[src/rtl/kred_mult_pipe.sv]
// rtl/kred_mult_pipe.sv - four-stage Barrett modular multiplier (a*b) mod Q with valid/ready and tag
// Optional build macro: KRED_MULT_RANGE_CHECK_EN (flags operands >= Q on out_err)
module kred_mult_pipe #(
   parameter int              W     = 12,
   parameter int unsigned     Q     = 3329,
   parameter int              K     = 2 * W,
   parameter longint unsigned M     = (64'd1 << K) / Q,
   parameter int              TAG_W = 8
) (
   input  logic             clk,
   input  logic             rst_n,
   input  logic             in_valid,
   output logic             in_ready,
   input  logic [W-1:0]     a,
   input  logic [W-1:0]     b,
   input  logic [TAG_W-1:0] in_tag,
   output logic             out_valid,
   input  logic             out_ready,
   output logic [W-1:0]     c_mod_q,
   output logic [TAG_W-1:0] out_tag,
   output logic             out_err
);

   // p is 2W bits wide, p*M needs 2W+K bits, and the uncorrected
   // remainder is below 3Q so W+2 bits hold it.
   localparam int PW = 2 * W;
   localparam int MW = PW + K;
   localparam int RW = W + 2;

   logic             v1, v2, v3, v4;
   logic [W-1:0]     a1, b1;
   logic [TAG_W-1:0] tag1, tag2, tag3;
   logic             err1, err2, err3, err4;
   logic [PW-1:0]    p2;
   logic [RW-1:0]    r0_3;
   logic             err_in;
   logic             adv;

   logic [MW-1:0]    pm;
   logic [PW-1:0]    t_est;
   logic [PW-1:0]    tq;
   logic [RW-1:0]    r0_next;
   logic [RW-1:0]    r1;
   logic [RW-1:0]    r2;

   // The whole pipe moves together; only a held output blocks it.
   assign adv       = !(v4 && !out_ready);
   assign in_ready  = adv;
   assign out_valid = v4;
   assign out_err   = err4;

`ifdef KRED_MULT_RANGE_CHECK_EN
   assign err_in = (a >= W'(Q)) || (b >= W'(Q));
`else
   assign err_in = 1'b0;
`endif

   // S1: capture operands, tag and range flag
   always_ff @(posedge clk or negedge rst_n) begin
      if (!rst_n) begin
         v1   <= 1'b0;
         a1   <= '0;
         b1   <= '0;
         tag1 <= '0;
         err1 <= 1'b0;
      end else if (adv) begin
         v1   <= in_valid;
         a1   <= a;
         b1   <= b;
         tag1 <= in_tag;
         err1 <= err_in;
      end
   end

   // S2: full-width product
   always_ff @(posedge clk or negedge rst_n) begin
      if (!rst_n) begin
         v2   <= 1'b0;
         p2   <= '0;
         tag2 <= '0;
         err2 <= 1'b0;
      end else if (adv) begin
         v2   <= v1;
         p2   <= PW'(a1) * PW'(b1);
         tag2 <= tag1;
         err2 <= err1;
      end
   end

   // Barrett quotient estimate and uncorrected remainder (estimate may be low by up to 2)
   always_comb begin
      pm      = MW'(p2) * MW'(M);
      t_est   = PW'(pm >> K);
      tq      = t_est * PW'(Q);
      r0_next = RW'(p2 - tq);
   end

   // S3: register uncorrected remainder
   always_ff @(posedge clk or negedge rst_n) begin
      if (!rst_n) begin
         v3   <= 1'b0;
         r0_3 <= '0;
         tag3 <= '0;
         err3 <= 1'b0;
      end else if (adv) begin
         v3   <= v2;
         r0_3 <= r0_next;
         tag3 <= tag2;
         err3 <= err2;
      end
   end

   // Two conditional subtractions bring the remainder into [0, Q-1]
   always_comb begin
      r1 = (r0_3 >= RW'(Q)) ? r0_3 - RW'(Q) : r0_3;
      r2 = (r1 >= RW'(Q)) ? r1 - RW'(Q) : r1;
   end

   // S4: output register, held while downstream stalls
   always_ff @(posedge clk or negedge rst_n) begin
      if (!rst_n) begin
         v4      <= 1'b0;
         c_mod_q <= '0;
         out_tag <= '0;
         err4    <= 1'b0;
      end else if (adv) begin
         v4      <= v3;
         c_mod_q <= W'(r2);
         out_tag <= tag3;
         err4    <= err3;
      end
   end

endmodule

[config.mk]
export PLATFORM = ihp-sg13g2
export DESIGN_NAME = kred_mult_pipe
export DESIGN_NICKNAME = d
export VERILOG_FILES = /design/src/rtl/kred_mult_pipe.sv
export SDC_FILE = /design/constraint.sdc
export NUM_CORES = 1
export LEC_CHECK = 0
export BUFFER_PORTS_ARGS = -buffer_cell sg13g2_buf_4
export CORE_MARGIN = 20
export CORE_UTILIZATION = 65
export CTS_CLUSTER_DIAMETER = 100
export DETAILED_ROUTE_END_ITERATION = 16
export GPL_ROUTABILITY_DRIVEN = 0
export PLACE_DENSITY = 0.81
export SYNTH_ARGS = -nofsm -noshare
export SYNTH_HDL_FRONTEND = slang
export SYNTH_SLANG_ARGS = --single-unit
[constraint.sdc]
create_clock -name clk -period 6.38 [get_ports clk]
set_input_delay 1.276 -clock clk [delete_from_list [all_inputs] [get_ports clk]]
set_output_delay 1.276 -clock clk [all_outputs]
set_load 0.1 [all_outputs]
[ihp-sg13g2_excerpts/config.mk]
# From ihp-sg13g2/config.mk (excerpt)
# The design's config.mk overrides what is set with ?=.
export DONT_USE_CELLS += \
sg13g2_lgcp_1 \
sg13g2_sighold \
sg13g2_slgcp_1 \
sg13g2_dfrbp_2
export CORE_MARGIN ?= 17.5
export PLACE_DENSITY ?= 0.65
export MIN_ROUTING_LAYER    ?= Metal2
export MAX_ROUTING_LAYER    ?= Metal5
[ihp-sg13g2_excerpts/tech.lef]
# From ihp-sg13g2/lef/sg13g2_tech.lef (excerpt)
LAYER Metal2
  TYPE ROUTING ;
  DIRECTION VERTICAL ;
  PITCH 0.48 ;
  WIDTH 0.20 ;
END Metal2
LAYER Metal3
  TYPE ROUTING ;
  DIRECTION HORIZONTAL ;
  PITCH 0.42 ;
  WIDTH 0.20 ;
END Metal3
LAYER Metal4
  TYPE ROUTING ;
  DIRECTION VERTICAL ;
  PITCH 0.48 ;
  WIDTH 0.20 ;
END Metal4
LAYER Metal5
  TYPE ROUTING ;
  DIRECTION HORIZONTAL ;
  PITCH 0.42 ;
  WIDTH 0.20 ;
END Metal5
# From ihp-sg13g2/lef/sg13g2_stdcell.lef (excerpt)
SITE CoreSite
  CLASS CORE ;
  SIZE 0.48 BY 3.78 ;
END CoreSite
[ihp-sg13g2_excerpts/setRC.tcl]
# From ihp-sg13g2/setRC.tcl (excerpt)
# Resistance in kohm and capacitance in pF, per um of wire. Final timing uses extracted values instead.
set_layer_rc -layer Metal2 -resistance 2.53519E-03 -capacitance 1.69121E-04
set_layer_rc -layer Metal3 -resistance 1.54329E-03 -capacitance 1.82832E-04
set_layer_rc -layer Metal4 -resistance 6.31424E-04 -capacitance 1.66454E-04
set_layer_rc -layer Metal5 -resistance 6.84051E-04 -capacitance 8.57431E-05
set_wire_rc -signal -resistance 2.07259E-03 -capacitance 1.73072E-04
set_wire_rc -clock -resistance 2.48603E-03 -capacitance 1.44812E-04
[ihp-sg13g2_excerpts/cells.lib]
/* An excerpt, not the whole library; the values are those that the flow read. It holds, for a
   selection of cell families, the type with the most instances after synthesis (run 1). It also
   covers part of the worst setup path after layout (run 1). Delay tables are given for some arcs of
   that path, cut to the rows and columns near its slews and loads. Further tables are examples,
   with their first few index points only. Everything else is left out. */
/* ihp-sg13g2/lib/sg13g2_stdcell_typ_1p20V_25C.lib */
library (sg13g2_stdcell_typ_1p20V_25C) {
  delay_model : table_lookup;
  capacitive_load_unit (1,pf);
  leakage_power_unit : "1pW";
  time_unit : "1ns";
  voltage_unit : "1V";
  input_threshold_pct_fall : 50;
  input_threshold_pct_rise : 50;
  nom_temperature : 25;
  nom_voltage : 1.2;
  output_threshold_pct_fall : 50;
  output_threshold_pct_rise : 50;
  slew_lower_threshold_pct_fall : 20;
  slew_lower_threshold_pct_rise : 20;
  slew_upper_threshold_pct_fall : 80;
  slew_upper_threshold_pct_rise : 80;
  operating_conditions (sg13g2_stdcell_typ_1p20V_25C) {
    process : 1;
    temperature : 25;
    voltage : 1.2;
  }
  power_lut_template (POWER_7x7ds1) {
    variable_1 : input_transition_time;
    variable_2 : total_output_net_capacitance;
  }
  lu_table_template (TIMING_DELAY_7x7ds1) {
    variable_1 : input_net_transition;
    variable_2 : total_output_net_capacitance;
  }
  cell (sg13g2_and4_1) {
    area : 14.5152;
    pin (X) {
      direction : "output";
      function : "(A*B*C*D)";
      timing () {
        related_pin : "D";
        timing_sense : positive_unate;
        timing_type : combinational;
        cell_rise (TIMING_DELAY_7x7ds1) {
          index_1 ("0.174, 0.3294");
          index_2 ("0.001, 0.0234");
          values ( \
            "0.188147, 0.272422", \
            "0.219707, 0.306693" \
          );
        }
      }
    }
    pin (A) {
      direction : "input";
      capacitance : 0.00236977;
    }
    pin (B) {
      direction : "input";
      capacitance : 0.00249579;
    }
    pin (C) {
      direction : "input";
      capacitance : 0.00249119;
    }
    pin (D) {
      direction : "input";
      capacitance : 0.00249915;
    }
  }
  cell (sg13g2_buf_1) {
    area : 7.2576;
    pin (X) {
      direction : "output";
      function : "A";
      timing () {
        related_pin : "A";
        timing_sense : positive_unate;
        timing_type : combinational;
        cell_rise (TIMING_DELAY_7x7ds1) {
          index_1 ("0.0966, 0.174, 0.3294");
          index_2 ("0.001, 0.0234, 0.039, 0.0648");
          values ( \
            "0.0829743, 0.149228, 0.192875, 0.26469", \
            "0.103788, 0.170779, 0.214343, 0.286279", \
            "0.132908, 0.202704, 0.246186, 0.317797" \
          );
        }
      }
    }
    pin (A) {
      direction : "input";
      capacitance : 0.00226339;
    }
  }
  cell (sg13g2_dfrbpq_1) {
    area : 48.9888;
    pin (Q) {
      direction : "output";
      function : "IQ";
      timing () {
        related_pin : "CLK";
        timing_sense : non_unate;
        timing_type : rising_edge;
        cell_rise (TIMING_DELAY_7x7ds1) {
          index_1 ("0.0186, 0.0966");
          index_2 ("0.001, 0.0234, 0.039");
          values ( \
            "0.156312, 0.221556, 0.264872", \
            "0.193883, 0.259702, 0.303134" \
          );
        }
      }
    }
    pin (CLK) {
      direction : "input";
      capacitance : 0.00276968;
    }
    pin (D) {
      direction : "input";
      capacitance : 0.00141962;
    }
    pin (RESET_B) {
      direction : "input";
      capacitance : 0.00508666;
    }
    ff (IQ,IQN) {
      clear : "RESET_B'";
      clocked_on : "CLK";
      next_state : "D";
    }
  }
  cell (sg13g2_mux2_1) {
    area : 18.144;
    pin (X) {
      direction : "output";
      function : "(!S*A0)+(S*A1)";
      timing () {
        related_pin : "A1";
        timing_sense : positive_unate;
        timing_type : combinational;
        cell_fall (TIMING_DELAY_7x7ds1) {
          index_1 ("0.0186, 0.0966, 0.174, 0.3294");
          index_2 ("0.001, 0.0234, 0.039");
          values ( \
            "0.0969935, 0.171768, 0.209285", \
            "0.128675, 0.204437, 0.242149", \
            "0.152699, 0.230586, 0.268573", \
            "0.188545, 0.271794, 0.310339" \
          );
        }
      }
    }
    pin (A0) {
      direction : "input";
      capacitance : 0.00278055;
    }
    pin (A1) {
      direction : "input";
      capacitance : 0.00288461;
    }
    pin (S) {
      direction : "input";
      capacitance : 0.00505031;
    }
  }
  cell (sg13g2_nand2_1) {
    area : 7.2576;
    cell_leakage_power : 81.2456;
    pin (Y) {
      direction : "output";
      function : "!(A*B)";
    }
    pin (A) {
      direction : "input";
      capacitance : 0.00288593;
    }
    pin (B) {
      direction : "input";
      capacitance : 0.00297812;
    }
  }
  cell (sg13g2_nand4_1) {
    area : 10.8864;
    pin (Y) {
      direction : "output";
      function : "!(A*B*C*D)";
      timing () {
        related_pin : "D";
        timing_sense : negative_unate;
        timing_type : combinational;
        cell_fall (TIMING_DELAY_7x7ds1) {
          index_1 ("0.0186, 0.0966");
          index_2 ("0.001, 0.0234");
          values ( \
            "0.0829563, 0.26089", \
            "0.108794, 0.289985" \
          );
        }
      }
    }
    pin (A) {
      direction : "input";
      capacitance : 0.00287103;
    }
    pin (B) {
      direction : "input";
      capacitance : 0.00301034;
    }
    pin (C) {
      direction : "input";
      capacitance : 0.00302907;
    }
    pin (D) {
      direction : "input";
      capacitance : 0.00299934;
    }
  }
  cell (sg13g2_o21ai_1) {
    area : 9.072;
    cell_leakage_power : 126.64;
    pin (Y) {
      direction : "output";
      function : "!((A1+A2)*B1)";
      timing () {
        related_pin : "A2";
        timing_sense : negative_unate;
        timing_type : combinational;
        cell_rise (TIMING_DELAY_7x7ds1) {
          index_1 ("0.0966, 0.174");
          index_2 ("0.001, 0.0234, 0.039");
          values ( \
            "0.0878974, 0.251992, 0.359716", \
            "0.108542, 0.286795, 0.394957" \
          );
        }
      }
    }
    pin (A1) {
      direction : "input";
      capacitance : 0.00337155;
    }
    pin (A2) {
      direction : "input";
      capacitance : 0.0033406;
    }
    pin (B1) {
      direction : "input";
      capacitance : 0.00320963;
    }
  }
  cell (sg13g2_xnor2_1) {
    area : 14.5152;
    cell_leakage_power : 194.767;
    pin (Y) {
      direction : "output";
      function : "!(A^B)";
      timing () {
        related_pin : "A";
        timing_sense : non_unate;
        timing_type : combinational;
        cell_fall (TIMING_DELAY_7x7ds1) {
          index_1 ("0.0966, 0.174, 0.3294");
          index_2 ("0.001, 0.0234");
          values ( \
            "0.0771565, 0.180533", \
            "0.0959418, 0.212407", \
            "0.121883, 0.265173" \
          );
        }
      }
      internal_power () {
        related_pin : "B";
        rise_power (POWER_7x7ds1) {
          index_1 ("0.0186, 0.0966");
          index_2 ("0.001, 0.0234");
          values ( \
            "0.00795466, 0.0079216", \
            "0.00761747, 0.00777512" \
          );
        }
      }
    }
    pin (A) {
      direction : "input";
      capacitance : 0.00562179;
    }
    pin (B) {
      direction : "input";
      capacitance : 0.00508831;
    }
  }
}
After elaboration in Yosys (flattened, before gate mapping)
Index checks and enable logic that the tools add are counted.
- register bits: 110
- input bits: 36
- add/sub/neg operators: 3
- $mul: 3
- order comparisons: 2
- mux-type cells: 2
- reduce and logical (&&, ||, !) cells: 3
- operators by type and width (kind ; count):
    multiplier 24 x 13 -> 37 bit, second input constant ; 1
    >= comparator 14 x 12 -> 1 bit, second input constant ; 2
    multiplier 12 x 12 -> 24 bit ; 1
    multiplier 13 x 12 -> 14 bit, second input constant ; 1
    2-to-1 mux 14 bit ; 1
    subtractor 14 x 12 -> 14 bit, second input constant ; 1
    subtractor 14 bit ; 1
    2-to-1 mux 12 bit ; 1
    subtractor 12 bit, second input constant ; 1
    logical NOT 1 bit ; 2
    logical AND 1 bit ; 1

Logic depth before layout (Yosys ltp)
Gate-level depths: netlist (run 1).
- word-level depth: 4
- mapped depth: 37
- depth with buffers taken out: 26

Worst setup path before layout (run 1)
OpenSTA, ideal clock, no wires.
- path kind: register to register
- from: register p2[17]
- to: register r0_3[13]
- data arrival time: 3.903 ns
- required time: 6.262 ns
- setup slack: 2.359 ns
- stages on the path, launching flop included: 34
- path buffers: 7
- period minus slack after synthesis: 4.021 ns
- cells stage by stage: dfrbpq_1 buf_16 xor2_1 xnor2_1 nand3_1 and4_1 or3_1 buf_2 a21o_1 buf_4 a21o_1 and2_1 buf_8 xor2_1 nor4_2 and3_1 buf_2 a21oi_1 o21ai_1 a21oi_1 or3_1 buf_1 a21o_1 buf_1 mux2_1 mux2_1 xnor2_1 xnor2_1 xnor2_1 and4_1 nand4_1 nand3_1 xnor2_1 mux2_1
- longest elaborated chain between the ends: 3
- ends and longest elaborated chain (item ; line ; RTL):
    start: declaration ; 34 ; logic [PW-1:0] p2;
    start signal: assignment ; 84 ; p2 <= PW'(a1) * PW'(b1);
    multiplier 24 x 13 -> 37 bit ; 92 ; pm = MW'(p2) * MW'(M);
    multiplier 13 x 12 -> 14 bit ; 94 ; tq = t_est * PW'(Q);
    subtractor 14 bit ; 95 ; r0_next = RW'(p2 - tq);
    end signal: assignment ; 107 ; r0_3 <= r0_next;
    end: declaration ; 35 ; logic [RW-1:0] r0_3;
No other way between the ends.
A chain may end at the register's enable or synchronous reset.

Final worst setup path (run 1)
- from: register p2[11]
- to: register r0_3[13]
- longest elaborated chain between the ends: 3
- ends and longest elaborated chain (item ; line):
    multiplier 24 x 13 -> 37 bit ; 92
    multiplier 13 x 12 -> 14 bit ; 94
    subtractor 14 bit * ; 95
Every way passes the cells marked *; elsewhere a longest branch is shown, timed or not.

The excerpt's cells in the synthesized netlist (run 1)
- instances and area (library cell ; count ; area (µm²)):
    nand2_1 ; 434 ; 3149.8
    xnor2_1 ; 418 ; 6067.4
    o21ai_1 ; 387 ; 3510.9
    buf_1 ; 247 ; 1792.6
    dfrbpq_1 ; 110 ; 5388.8
    mux2_1 ; 99 ; 1796.3
    nand4_1 ; 47 ; 511.7
    and4_1 ; 16 ; 232.2
    types not in the excerpt (29) ; 1702 ; 17094.0
    total ; 3460 ; 39543.6

Cell delays on the worst setup path of the routed design (run 1)
With extracted wires. A load is pins plus wire; the timer also models wire resistance, so a delay can differ from the table's value at that load.
- path kind: register to register
- launch clock arrival: 0.3011 ns
- arcs (library cell ; pins ; edge in and out ; input wire delay (ns) ; input transition (ns) ; fanout ; load (pF) ; arc delay (ns) ; arrival at the output (ns)):
    dfrbpq_1 ; CLK -> Q ; rise -> rise ; 0.0000 ; 0.0310 ; 4 ; 0.0226 ; 0.2251 ; 0.5262
    buf_1 ; A -> X ; rise -> rise ; 0.0006 ; 0.0987 ; 7 ; 0.0325 ; 0.1752 ; 0.7020
    buf_1 ; A -> X ; rise -> rise ; 0.0003 ; 0.1384 ; 6 ; 0.0229 ; 0.1594 ; 0.8616
    buf_1 ; A -> X ; rise -> rise ; 0.0001 ; 0.1007 ; 7 ; 0.0415 ; 0.1999 ; 1.0617
    xnor2_1 ; B -> Y ; rise -> rise ; 0.0011 ; 0.1741 ; 8 ; 0.0398 ; 0.3458 ; 1.4087
    xnor2_1 ; B -> Y ; rise -> rise ; 0.0003 ; 0.3498 ; 1 ; 0.0061 ; 0.1711 ; 1.5801
    xnor2_1 ; A -> Y ; rise -> rise ; 0.0000 ; 0.1323 ; 4 ; 0.0292 ; 0.2648 ; 1.8449
    xnor2_1 ; B -> Y ; rise -> rise ; 0.0008 ; 0.2639 ; 6 ; 0.0261 ; 0.3020 ; 2.1478
    xnor2_1 ; A -> Y ; rise -> rise ; 0.0001 ; 0.2797 ; 2 ; 0.0110 ; 0.1881 ; 2.3361
    xnor2_1 ; B -> Y ; rise -> rise ; 0.0001 ; 0.1659 ; 2 ; 0.0116 ; 0.1646 ; 2.5008
    xnor2_1 ; B -> Y ; rise -> rise ; 0.0001 ; 0.1384 ; 4 ; 0.0222 ; 0.2268 ; 2.7276
    xnor2_1 ; A -> Y ; rise -> fall ; 0.0004 ; 0.2165 ; 2 ; 0.0117 ; 0.1621 ; 2.8900
    [5 not listed] ; -- ; -- ; -- ; -- ; -- ; -- ; -- ; --
    o21ai_1 ; A2 -> Y ; fall -> rise ; 0.0005 ; 0.1347 ; 6 ; 0.0360 ; 0.3559 ; 4.1313
    nand3_1 ; B -> Y ; rise -> fall ; 0.0010 ; 0.3779 ; 3 ; 0.0173 ; 0.2679 ; 4.4002
    mux2_1 ; A1 -> X ; fall -> fall ; 0.0000 ; 0.2076 ; 1 ; 0.0048 ; 0.1737 ; 4.5739
    mux2_1 ; A1 -> X ; fall -> fall ; 0.0000 ; 0.0456 ; 1 ; 0.0065 ; 0.1264 ; 4.7004
    xnor2_1 ; A -> Y ; fall -> rise ; 0.0001 ; 0.0441 ; 1 ; 0.0117 ; 0.1270 ; 4.8275
    xnor2_1 ; B -> Y ; rise -> rise ; 0.0002 ; 0.1360 ; 1 ; 0.0083 ; 0.1336 ; 4.9613
    xnor2_1 ; B -> Y ; rise -> rise ; 0.0001 ; 0.1100 ; 4 ; 0.0235 ; 0.2222 ; 5.1836
    and4_1 ; D -> X ; rise -> rise ; 0.0005 ; 0.2235 ; 1 ; 0.0038 ; 0.2087 ; 5.3929
    nand4_1 ; D -> Y ; rise -> fall ; 0.0000 ; 0.0446 ; 1 ; 0.0049 ; 0.1228 ; 5.5157
    nand3_1 ; B -> Y ; fall -> rise ; 0.0000 ; 0.1040 ; 1 ; 0.0059 ; 0.0763 ; 5.5921
    xnor2_1 ; B -> Y ; rise -> rise ; 0.0000 ; 0.0555 ; 1 ; 0.0041 ; 0.0926 ; 5.6847
    mux2_1 ; A1 -> X ; rise -> rise ; 0.0000 ; 0.0715 ; 1 ; 0.0039 ; 0.1059 ; 5.7906
- data arrival time: 5.7907 ns
- required time: 6.5648 ns
- setup slack: 0.7741 ns

==> summary.txt, run 1 <==
Worst Max-Slew Pin Slew: 0.469 ns
tapcell count: 0
leading area contributor after synthesis: xnor2_1
Ant. Diodes: 0
Final period util: 0.879
Hold Buf Count CTS: 0
top cells by area, synth: xnor2_1 (15%), dfrbpq_1 (14%), o21ai_1 (8.9%)
clk_skew: 0.0130 ns
Syn Area/Cell: 11.4 sq um
Max-Cap Viols: 0
first-pass GRT wire length: 133,000 um
Setup Buffers After CTS: 0
type of origin of the critical path: flip-flop
layout cell share with drive strength beyond 1: 0.0263
core area: 59,600 sq um
CTS H-Tree Depth: 4
failing checks: max-fanout violations
crit path DAT: 5.79 ns
Period minus WS final: 5.61 ns
CTS Buffer Depth: 2
CP max stage delay: 0.36 ns
CP Max Fanout: 8
vias per inst: 6.92
Crit path top cell by count: xnor2_1
largest net degree at the start of global routing: 17
# port buffers: 57
Die Y: 287 um
Starting Density: 0.664
drt drc: 0
IO Pins: 59
TritonRoute pass-1 iters: 6
area share of the leading cell type in the synthesized netlist: 0.153
wire per inst: 24.5 um
Final nets: 3,457
Seq/Total Area, Yosys: 0.136
Hold WC Path Type: reg -> reg
WP data required: 6.56 ns
CTS tree: built
most common cell after layout, fill and taps aside: nand2_1
clock latency on the worst-skew pair: 0.31 ns
gr usage total: 0.130
Final Hold Fails: 0
max-fanout violation count: 1
Area Overhead vs Synth: -0.133%
outcome: finished with violations
Max Slew Vio Count: 0
Fin Setup TNS: 0 ns
Mapped Cells: 3,460
synth unique cells: 37
chip width: 287 um
most frequent cells in the layout: nand2_1 (434), xnor2_1 (418), o21ai_1 (387), nor2_1 (265), a21oi_1 (259)
Vias: 23,674
Critical Path End Type: flip-flop
initial antenna violation count: 0
drt initial violations: 1,949
Slew HR: 0.813
TritonCTS buffer count: 17
CP max stage cell: o21ai_1
vias in the first global route: 21,584
root buf cell: buf_8
net count after synthesis: 3,496
PostCTS Resize Cnt: 0
clk sinks: 110
register bit total from synthesis: 110
RSZ-0062 raised after global routing: false
length of routed wiring on Metal2: 42,400 um
Routed WL: 83,700 um
Final Setup Violations: 0
mapped cell area: 39,500 sq um
Setup CP Type: reg -> reg
GRT overflow: 0
DP Wirelength: 69,600 um
Routed Antenna Nets: 0
# rows: 64
full die area: 82,200 sq um
routed wire length on Metal4: 7070 um
synth warn: 1
wire length on Metal3: 34,100 um
Fin Hold WS: 0.291 ns
Fmax: 178 MHz
Clock transition at path regs: 0.03 ns
## area by class of cell
cell class	count	area [sq um]
Sequential cell	110	5390
Multi-Input combinational cell	2903	30200
Inverter	77	428
Clock buffer	17	749
Tie cell	1	7.26
Timing Repair Buffer	311	2670
Clock inverter	2	10.9
Fill cell	3267	20100
## routing by layer
layer,global-route usage,up-vias,share of wire
Metal1,-,11595,-
Metal4,0.00557,13,0.084
Metal3,0.189,1348,0.41
Metal2,0.341,10718,0.51
Metal5,0.000463,-,0.0016
## flip-flops by register name, indices dropped and copies added (netlist names)
name       flops
v3             1
r0_3          14
tag1           8
b1            12
a1            12
out_tag        8
tag3           8
p2            24
out_valid      1
v2             1
v1             1
c_mod_q       12
tag2           8
## synth_stat cells
cell / instances
nand2_1: 434
xnor2_1: 418
o21ai_1: 387
nor2_1: 265
a21oi_1: 259
buf_1: 247
xor2_1: 138
dfrbpq_1: 110
and2_1: 109
mux2_1: 99
nand2b_1: 98
nand3_1: 91
nor2b_1: 91
a22oi_1: 81
or2_1: 79
a21o_1: 78
inv_1: 72
nor3_1: 64
buf_2: 62
a221oi_1: 59
nand4_1: 47
buf_4: 34
buf_8: 25
nand3b_1: 24
and3_1: 21
and4_1: 16
nor4_1: 15
or3_1: 12
or4_1: 7
inv_2: 5
a21oi_2: 4
nor2_2: 4
buf_16: 1
nand2_2: 1
nor3_2: 1
nor4_2: 1
tielo: 1
## cell families after synthesis
kind of cell	share of synthesized area
AO/OA/AOI/OAI	0.219
XOR/XNOR	0.204
flip-flops	0.136
buffers and inverters	0.0989
other	0.000184
AND/OR/NAND/NOR	0.296
multiplexers	0.0454
## worst max-delay path, delay by kind of cell, from the launching register on
kind	cells	cell delay, ns
flops	1	0.23
mux	3	0.41
buf+inv	3	0.54
compound gates	4	0.87
xor+xnor	12	2.39
simple gates	6	1.06
## final timing paths
check                                start          to  slack (ns)  depth (start not counted)
worst max-delay path                p2[11]    r0_3[13]        0.77                         28
worst min-delay path            c_mod_q[7]  c_mod_q[7]        0.29                          2
worst max register to register      p2[11]    r0_3[13]        0.77                         28
worst min register to register  c_mod_q[7]  c_mod_q[7]        0.29                          2
max in group asynchronous            rst_n       p2[7]        3.90                          6
min in group asynchronous            rst_n     tag1[4]        1.16                          1
## metrics by stage
stage	setup WS (ns)	instance area, sq um	std cells	util
after detailed placement	0.967	38700	3402	0.650
after global placement	1.15	38700	3402	0.650
final	0.774	39500	3421	0.663
after CTS	0.932	39500	3421	0.663
after global routing	0.364	39500	3421	0.663
after floorplan	2.36	39500	3460	-
Power of run 1 is not shown: default switching activity piles up to over one toggle a cycle in this logic, so the estimate is an artifact.
==> run 2, diff against run 1 <==
--- a/config.mk
+++ b/config.mk
@@ -5,13 +5,14 @@
 export SDC_FILE = /design/constraint.sdc
 export NUM_CORES = 1
 export LEC_CHECK = 0
+export ABC_AREA = 1
 export BUFFER_PORTS_ARGS = -buffer_cell sg13g2_buf_4
 export CORE_MARGIN = 20
-export CORE_UTILIZATION = 65
+export CORE_UTILIZATION = 50
 export CTS_CLUSTER_DIAMETER = 100
 export DETAILED_ROUTE_END_ITERATION = 16
 export GPL_ROUTABILITY_DRIVEN = 0
-export PLACE_DENSITY = 0.81
+export PLACE_DENSITY = 0.65
 export SYNTH_ARGS = -nofsm -noshare
 export SYNTH_HDL_FRONTEND = slang
 export SYNTH_SLANG_ARGS = --single-unit
==> summary.txt, run 2 <==
drt drc: 0 (unchanged)
IO Pins: 59 (unchanged)
CP Max Fanout: 8 (unchanged)
Critical Path End Type: flip-flop
most frequent cells in the layout: nand2_1 (574), xnor2_1 (298), inv_1 (267), nor2_1 (260), a21oi_1 (219)
Final nets: 2,847 (-18%)
DP Wirelength: 47,800 um (-31%)
leading area contributor after synthesis: dfrbpq_1
TritonCTS buffer count: 17 (unchanged)
Hold WC Path Type: reg -> reg
Final period util: 0.790 (-0.0889)
full die area: 83,500 sq um (+1.6%)
CTS Buffer Depth: 2 (unchanged)
clock latency on the worst-skew pair: 0.30 ns (about the same)
mapped cell area: 31,000 sq um (-22%)
count leader, synth: nand2_1
wire per inst: 20.0 um (-18%)
core area: 61,100 sq um (+2.6%)
ys flop type: dfrbpq_1
Largest regs: p2: 24 flops, r0_3: 14 flops
largest net degree at the start of global routing: 17 (unchanged)
Vias: 16,069 (-32%)
Setup CP Type: reg -> reg
Mapped Cells: 2,767 (-20%)
# rows: 65 (+1.6%)
outcome: finished with violations
Area Overhead vs Synth: 2.41%
area share of the leading cell type in the synthesized netlist: 0.174 (+0.0205)
Ant. Diodes: 0 (unchanged)
Max Slew Vio Count: 0 (unchanged)
Final Hold Fails: 0 (unchanged)
drt initial violations: 751 (-61%)
failing checks: max-fanout violations
Fmax: 198 MHz (+11%)
PostCTS Resize Cnt: 0 (unchanged)
Routed Antenna Nets: 0 (unchanged)
CTS tree: built
chip width: 289 um (+0.79%)
Synth top cells by count: nand2_1 (574), xnor2_1 (298), inv_1 (265)
Final Setup Violations: 0 (unchanged)
length of routed wiring on Metal2: 29,800 um (-30%)
FF+latch area: 5390 sq um (unchanged)
synth unique cells: 36 (-2.7%)
clk sinks: 110 (unchanged)
Slew HR: 0.828 (+0.0152)
Starting Density: 0.507 (-0.157)
routed wire length on Metal4: 1550 um (-78%)
multi-input gate area in the final layout: 22,300 sq um (-26%)
Hold Buf Count CTS: 0 (unchanged)
Max-Cap Viols: 0 (unchanged)
root buf cell: buf_8
Period minus WS final: 5.04 ns (-0.567 ns)
layout cell share with drive strength beyond 1: 0.0832 (+0.0569)
vias per inst: 5.72 (-17%)
Fin Setup TNS: 0 ns (unchanged)
Routed WL: 56,200 um (-33%)
Critical path buffers and inverters: 1 (-2)
Syn Area/Cell: 11.2 sq um (-2.0%)
critical path's top delay family: simple AND/OR/NAND/NOR gates
Worst Max-Slew Pin Slew: 0.430 ns (-0.0382 ns)
initial antenna violation count: 0 (unchanged)
most common cell after layout, fill and taps aside: nand2_1
net count after synthesis: 2,803 (-20%)
CP max stage cell: xnor2_1
# port buffers: 57 (unchanged)
Clock transition at path regs: 0.03 ns (about the same)
Crit path top cell by count: nand2_1
GRT overflow: 0 (unchanged)
wire length on Metal3: 24,800 um (-27%)
TritonRoute pass-1 iters: 5 (-1)
RSZ-0062 raised after global routing: false
Fin Hold WS: 0.287 ns (-0.00312 ns)
WP data required: 6.56 ns (about the same)
max-fanout violation count: 1 (unchanged)
max reg flops: 24 (unchanged)
Seq/Total Area, Yosys: 0.174 (+0.0377)
synth warn: 1 (unchanged)
Setup Buffers After CTS: 0 (unchanged)
first-pass GRT wire length: 91,800 um (-31%)
CTS H-Tree Depth: 4 (unchanged)
CP max stage delay: 0.37 ns (about the same)
type of origin of the critical path: flip-flop
top cells by area, synth: dfrbpq_1 (17%), xnor2_1 (14%), nand2_1 (13%)
vias in the first global route: 15,799 (-27%)
clk_skew: 0.0177 ns (+0.00466 ns)
gr usage total: 0.0878 (-0.0423)
fillers: 3,747 (+15%)
tapcell count: 0 (unchanged)
crit path DAT: 5.22 ns (-0.57 ns)
Biggest register: p2
Die Y: 289 um (+0.79%)
register bit total from synthesis: 110 (unchanged)
==> run 2: changes by cell type after synthesis, moves of 52 or more <==
cell and change:
o21ai_1 -299, inv_1 +193, buf_1 -172, nand2_1 +140
xnor2_1 -120, nand2_2 +101, and2_1 -69, or2_1 -67
xor2_1 +66, a22oi_1 -62, mux2_1 -61, a221oi_1 -59
a21o_1 -53, nor3_1 -52
==> run 2: final timing paths <==
check,start,endpoint,slack (ns),cells after the start
min,tag3[4],tag3[4],0.29,2
max reg2reg,p2[9],r0_3[13],1.34,47
max in group asynchronous,rst_n,a1[11],3.94,6
max,p2[9],r0_3[13],1.34,47
min reg2reg,tag3[4],tag3[4],0.29,2
min in group asynchronous,rst_n,tag2[0],1.17,1
==> run 2: logic make-up (layout without fill, tap and decap cells) <==
| kind of cell | after synthesis | count (layout) | synth area share |
|---|---|---|---|
| AND/OR/NAND/NOR | 1343 | 1343 | 0.354 |
| XOR/XNOR | 502 | 502 | 0.235 |
| buffers and inverters | 416 | 460 | 0.105 |
| AO/OA/AOI/OAI | 357 | 357 | 0.110 |
| flip-flops | 110 | 110 | 0.174 |
| multiplexers | 38 | 38 | 0.0223 |
| other | 1 | 1 | 0.000234 |
==> run 2: worst min-delay path, stage by stage, from the launching register on <==
cell and delay, ns:
dfrbpq_1 0.17, nand2_1 0.04, o21ai_1 0.04
==> run 2: layout make-up <==
type	instances	area share
Tie cell	1	0.000229
Multi-Input combinational cell	2240	0.704
Sequential cell	110	0.170
Inverter	298	0.0559
Clock buffer	17	0.0236
Timing Repair Buffer	143	0.0457
Clock inverter	2	0.000343
==> run 2: through the flow <==
step / instance area, sq um / std cells / setup WS, ns / util
2_1_floorplan: 31000 / 2767 / 2.54 / -
3_3_place_gp: 31000 / 2792 / 1.54 / 0.507
3_5_place_dp: 31000 / 2792 / 1.42 / 0.507
4_1_cts: 31700 / 2811 / 1.32 / 0.519
5_1_grt: 31700 / 2811 / 0.860 / 0.519
6_report: 31700 / 2811 / 1.34 / 0.519
==> run 2: layer usage <==
layer   GRT usage  share of wire  up-vias
Metal1          -              -     8735
Metal2      0.214           0.53     7055
Metal3      0.144           0.44      279
Metal4   0.000667          0.028        0
Metal5          0              0        -
Power of run 2 is left out for the same reason.
==> run 3, diff against run 2 <==
==> constraint.sdc (replaced) <==
create_clock -name clk -period 4.9 [get_ports clk]
set_input_delay 0.98 -clock clk [delete_from_list [all_inputs] [get_ports clk]]
set_output_delay 0.98 -clock clk [all_outputs]
set_load 0.1 [all_outputs]
==> summary.txt, run 3 (synthesis gave the netlist of run 2 again) <==
layout cell share with drive strength beyond 1: 0.0987 (+0.0155)
root buf cell: buf_8
Largest regs: p2: 24 flops, r0_3: 14 flops
max-fanout violation count: 1 (unchanged)
first-pass GRT wire length: 92,100 um (+0.24%)
DP Wirelength: 48,300 um (+1.1%)
initial antenna violation count: 0 (unchanged)
Max Slew Vio Count: 0 (unchanged)
# rows: 65 (unchanged)
Hold WC Path Type: reg -> reg
Starting Density: 0.507 (unchanged)
TritonCTS buffer count: 17 (unchanged)
TritonRoute pass-1 iters: 4 (-1)
gr usage total: 0.0881 (+0.000249)
Period minus WS final: 4.48 ns (-0.559 ns)
Biggest register: p2
full die area: 83,500 sq um (unchanged)
CTS tree: built
outcome: finished with violations
Area Overhead vs Synth: 4.23%
CTS H-Tree Depth: 4 (unchanged)
Layout Cells excl Fill: 2,867 (+2.0%)
CP Max Fanout: 6 (-2)
Critical Path End Type: flip-flop
Final period util: 0.914 (+0.124)
IO Pins: 59 (unchanged)
Worst Max-Slew Pin Slew: 0.337 ns (-0.0929 ns)
length of routed wiring on Metal2: 30,500 um (+2.5%)
failing checks: max-fanout violations
chip width: 289 um (unchanged)
# port buffers: 57 (unchanged)
max reg flops: 24 (unchanged)
Final Setup Violations: 0 (unchanged)
most frequent cells in the layout: nand2_1 (569), xnor2_1 (298), inv_1 (265), nor2_1 (260), a21oi_1 (217)
crit path DAT: 4.67 ns (-0.55 ns)
CTS Buffer Depth: 2 (unchanged)
largest net degree at the start of global routing: 17 (unchanged)
Final Hold Fails: 0 (unchanged)
Critical path buffers and inverters: 6 (+5)
vias per inst: 5.68 (-0.58%)
critical path's top delay family: simple AND/OR/NAND/NOR gates
WP data required: 5.09 ns (-1.47 ns)
Fmax: 223 MHz (+12%)
fillers: 3,747 (unchanged)
clk sinks: 110 (unchanged)
Setup CP Type: reg -> reg
CP max stage delay: 0.21 ns (-0.16 ns)
clock latency on the worst-skew pair: 0.32 ns (+0.02 ns)
Slew HR: 0.865 (+0.0370)
wire per inst: 19.9 um (-0.63%)
placed cell count: 2,797 (+0.18%)
most common cell after layout, fill and taps aside: nand2_1
Vias: 16,294 (+1.4%)
core area: 61,100 sq um (unchanged)
CP max stage cell: dfrbpq_2
Crit path top cell by count: nand2_2
vias in the first global route: 15,755 (-0.28%)
clk_skew: 0.0350 ns (+0.0174 ns)
wire length on Metal3: 24,300 um (-2.0%)
Routed Antenna Nets: 0 (unchanged)
Die Y: 289 um (unchanged)
Routed WL: 56,900 um (+1.4%)
Ant. Diodes: 0 (unchanged)
Clock transition at path regs: 0.03 ns (about the same)
Max-Cap Viols: 0 (unchanged)
type of origin of the critical path: flip-flop
drt drc: 0 (unchanged)
drt initial violations: 700 (-6.8%)
tapcell count: 0 (unchanged)
routed wire length on Metal4: 2040 um (+32%)
Final nets: 2,903 (+2.0%)
GRT overflow: 0 (unchanged)
==> run 3: path summary, 6_finish.rpt <==
| path | start | slack, ns | cells past startpoint | end |
|---|---|---|---|---|
| hold reg to reg | tag3[4] | 0.29 | 2 | tag3[4] |
| min in group asynchronous | rst_n | 0.88 | 1 | tag2[7] |
| setup / recovery | p2[22] | 0.42 | 44 | r0_3[11] |
| max in group asynchronous | rst_n | 3.02 | 5 | p2[9] |
| hold / removal | tag3[4] | 0.29 | 2 | tag3[4] |
| setup reg to reg | p2[22] | 0.42 | 44 | r0_3[11] |
==> run 3: layer usage <==
metal / global-route usage / up-vias / part of all wire
Metal1: - / 8855 / -
Metal2: 0.219 / 7089 / 0.54
Metal3: 0.140 / 348 / 0.43
Metal4: 0.00123 / 2 / 0.036
Metal5: 0 / - / 0.00011
==> run 3: layout make-up <==
type	instances	area (sq um)	share of cell area
clock inverter	2	10.9	0.000337
timing repair buffer	199	1940	0.0602
tie	1	7.26	0.000225
multi-input combinational	2240	22400	0.693
inverter	298	1780	0.0551
sequential	110	5430	0.168
clock buffer	17	749	0.0232
==> run 3: tightest hold or removal path, cell delays in order (launching register included) <==
cell      delay (ns)
dfrbpq_1        0.18
nand2_1         0.04
o21ai_1         0.04
==> run 3: through the flow <==
| step | cell area, sq um | worst slack [ns] | setup TNS [ns] | hold WS [ns] | util |
|---|---|---|---|---|---|
| final | 32300 | 0.421 | 0 | 0.289 | 0.529 |
| after global routing | 32300 | -0.0684 | -0.154 | 0.251 | 0.529 |
| after CTS | 31800 | 0.141 | 0 | 0.275 | 0.520 |
| after detailed placement | 31000 | 0.143 | 0 | 0.282 | 0.508 |
| after global placement | 31000 | 0.300 | 0 | 0.277 | 0.508 |
| after floorplan | 31000 | 1.06 | 0 | 0.266 | - |
==> run 3: timing repair <==
item                       CTS  global route
hold buffers                 0             0
resized for setup            0            47
setup endpoints to repair    0             7
setup buffers                0            51
Power of run 3 is left out for the same reason.
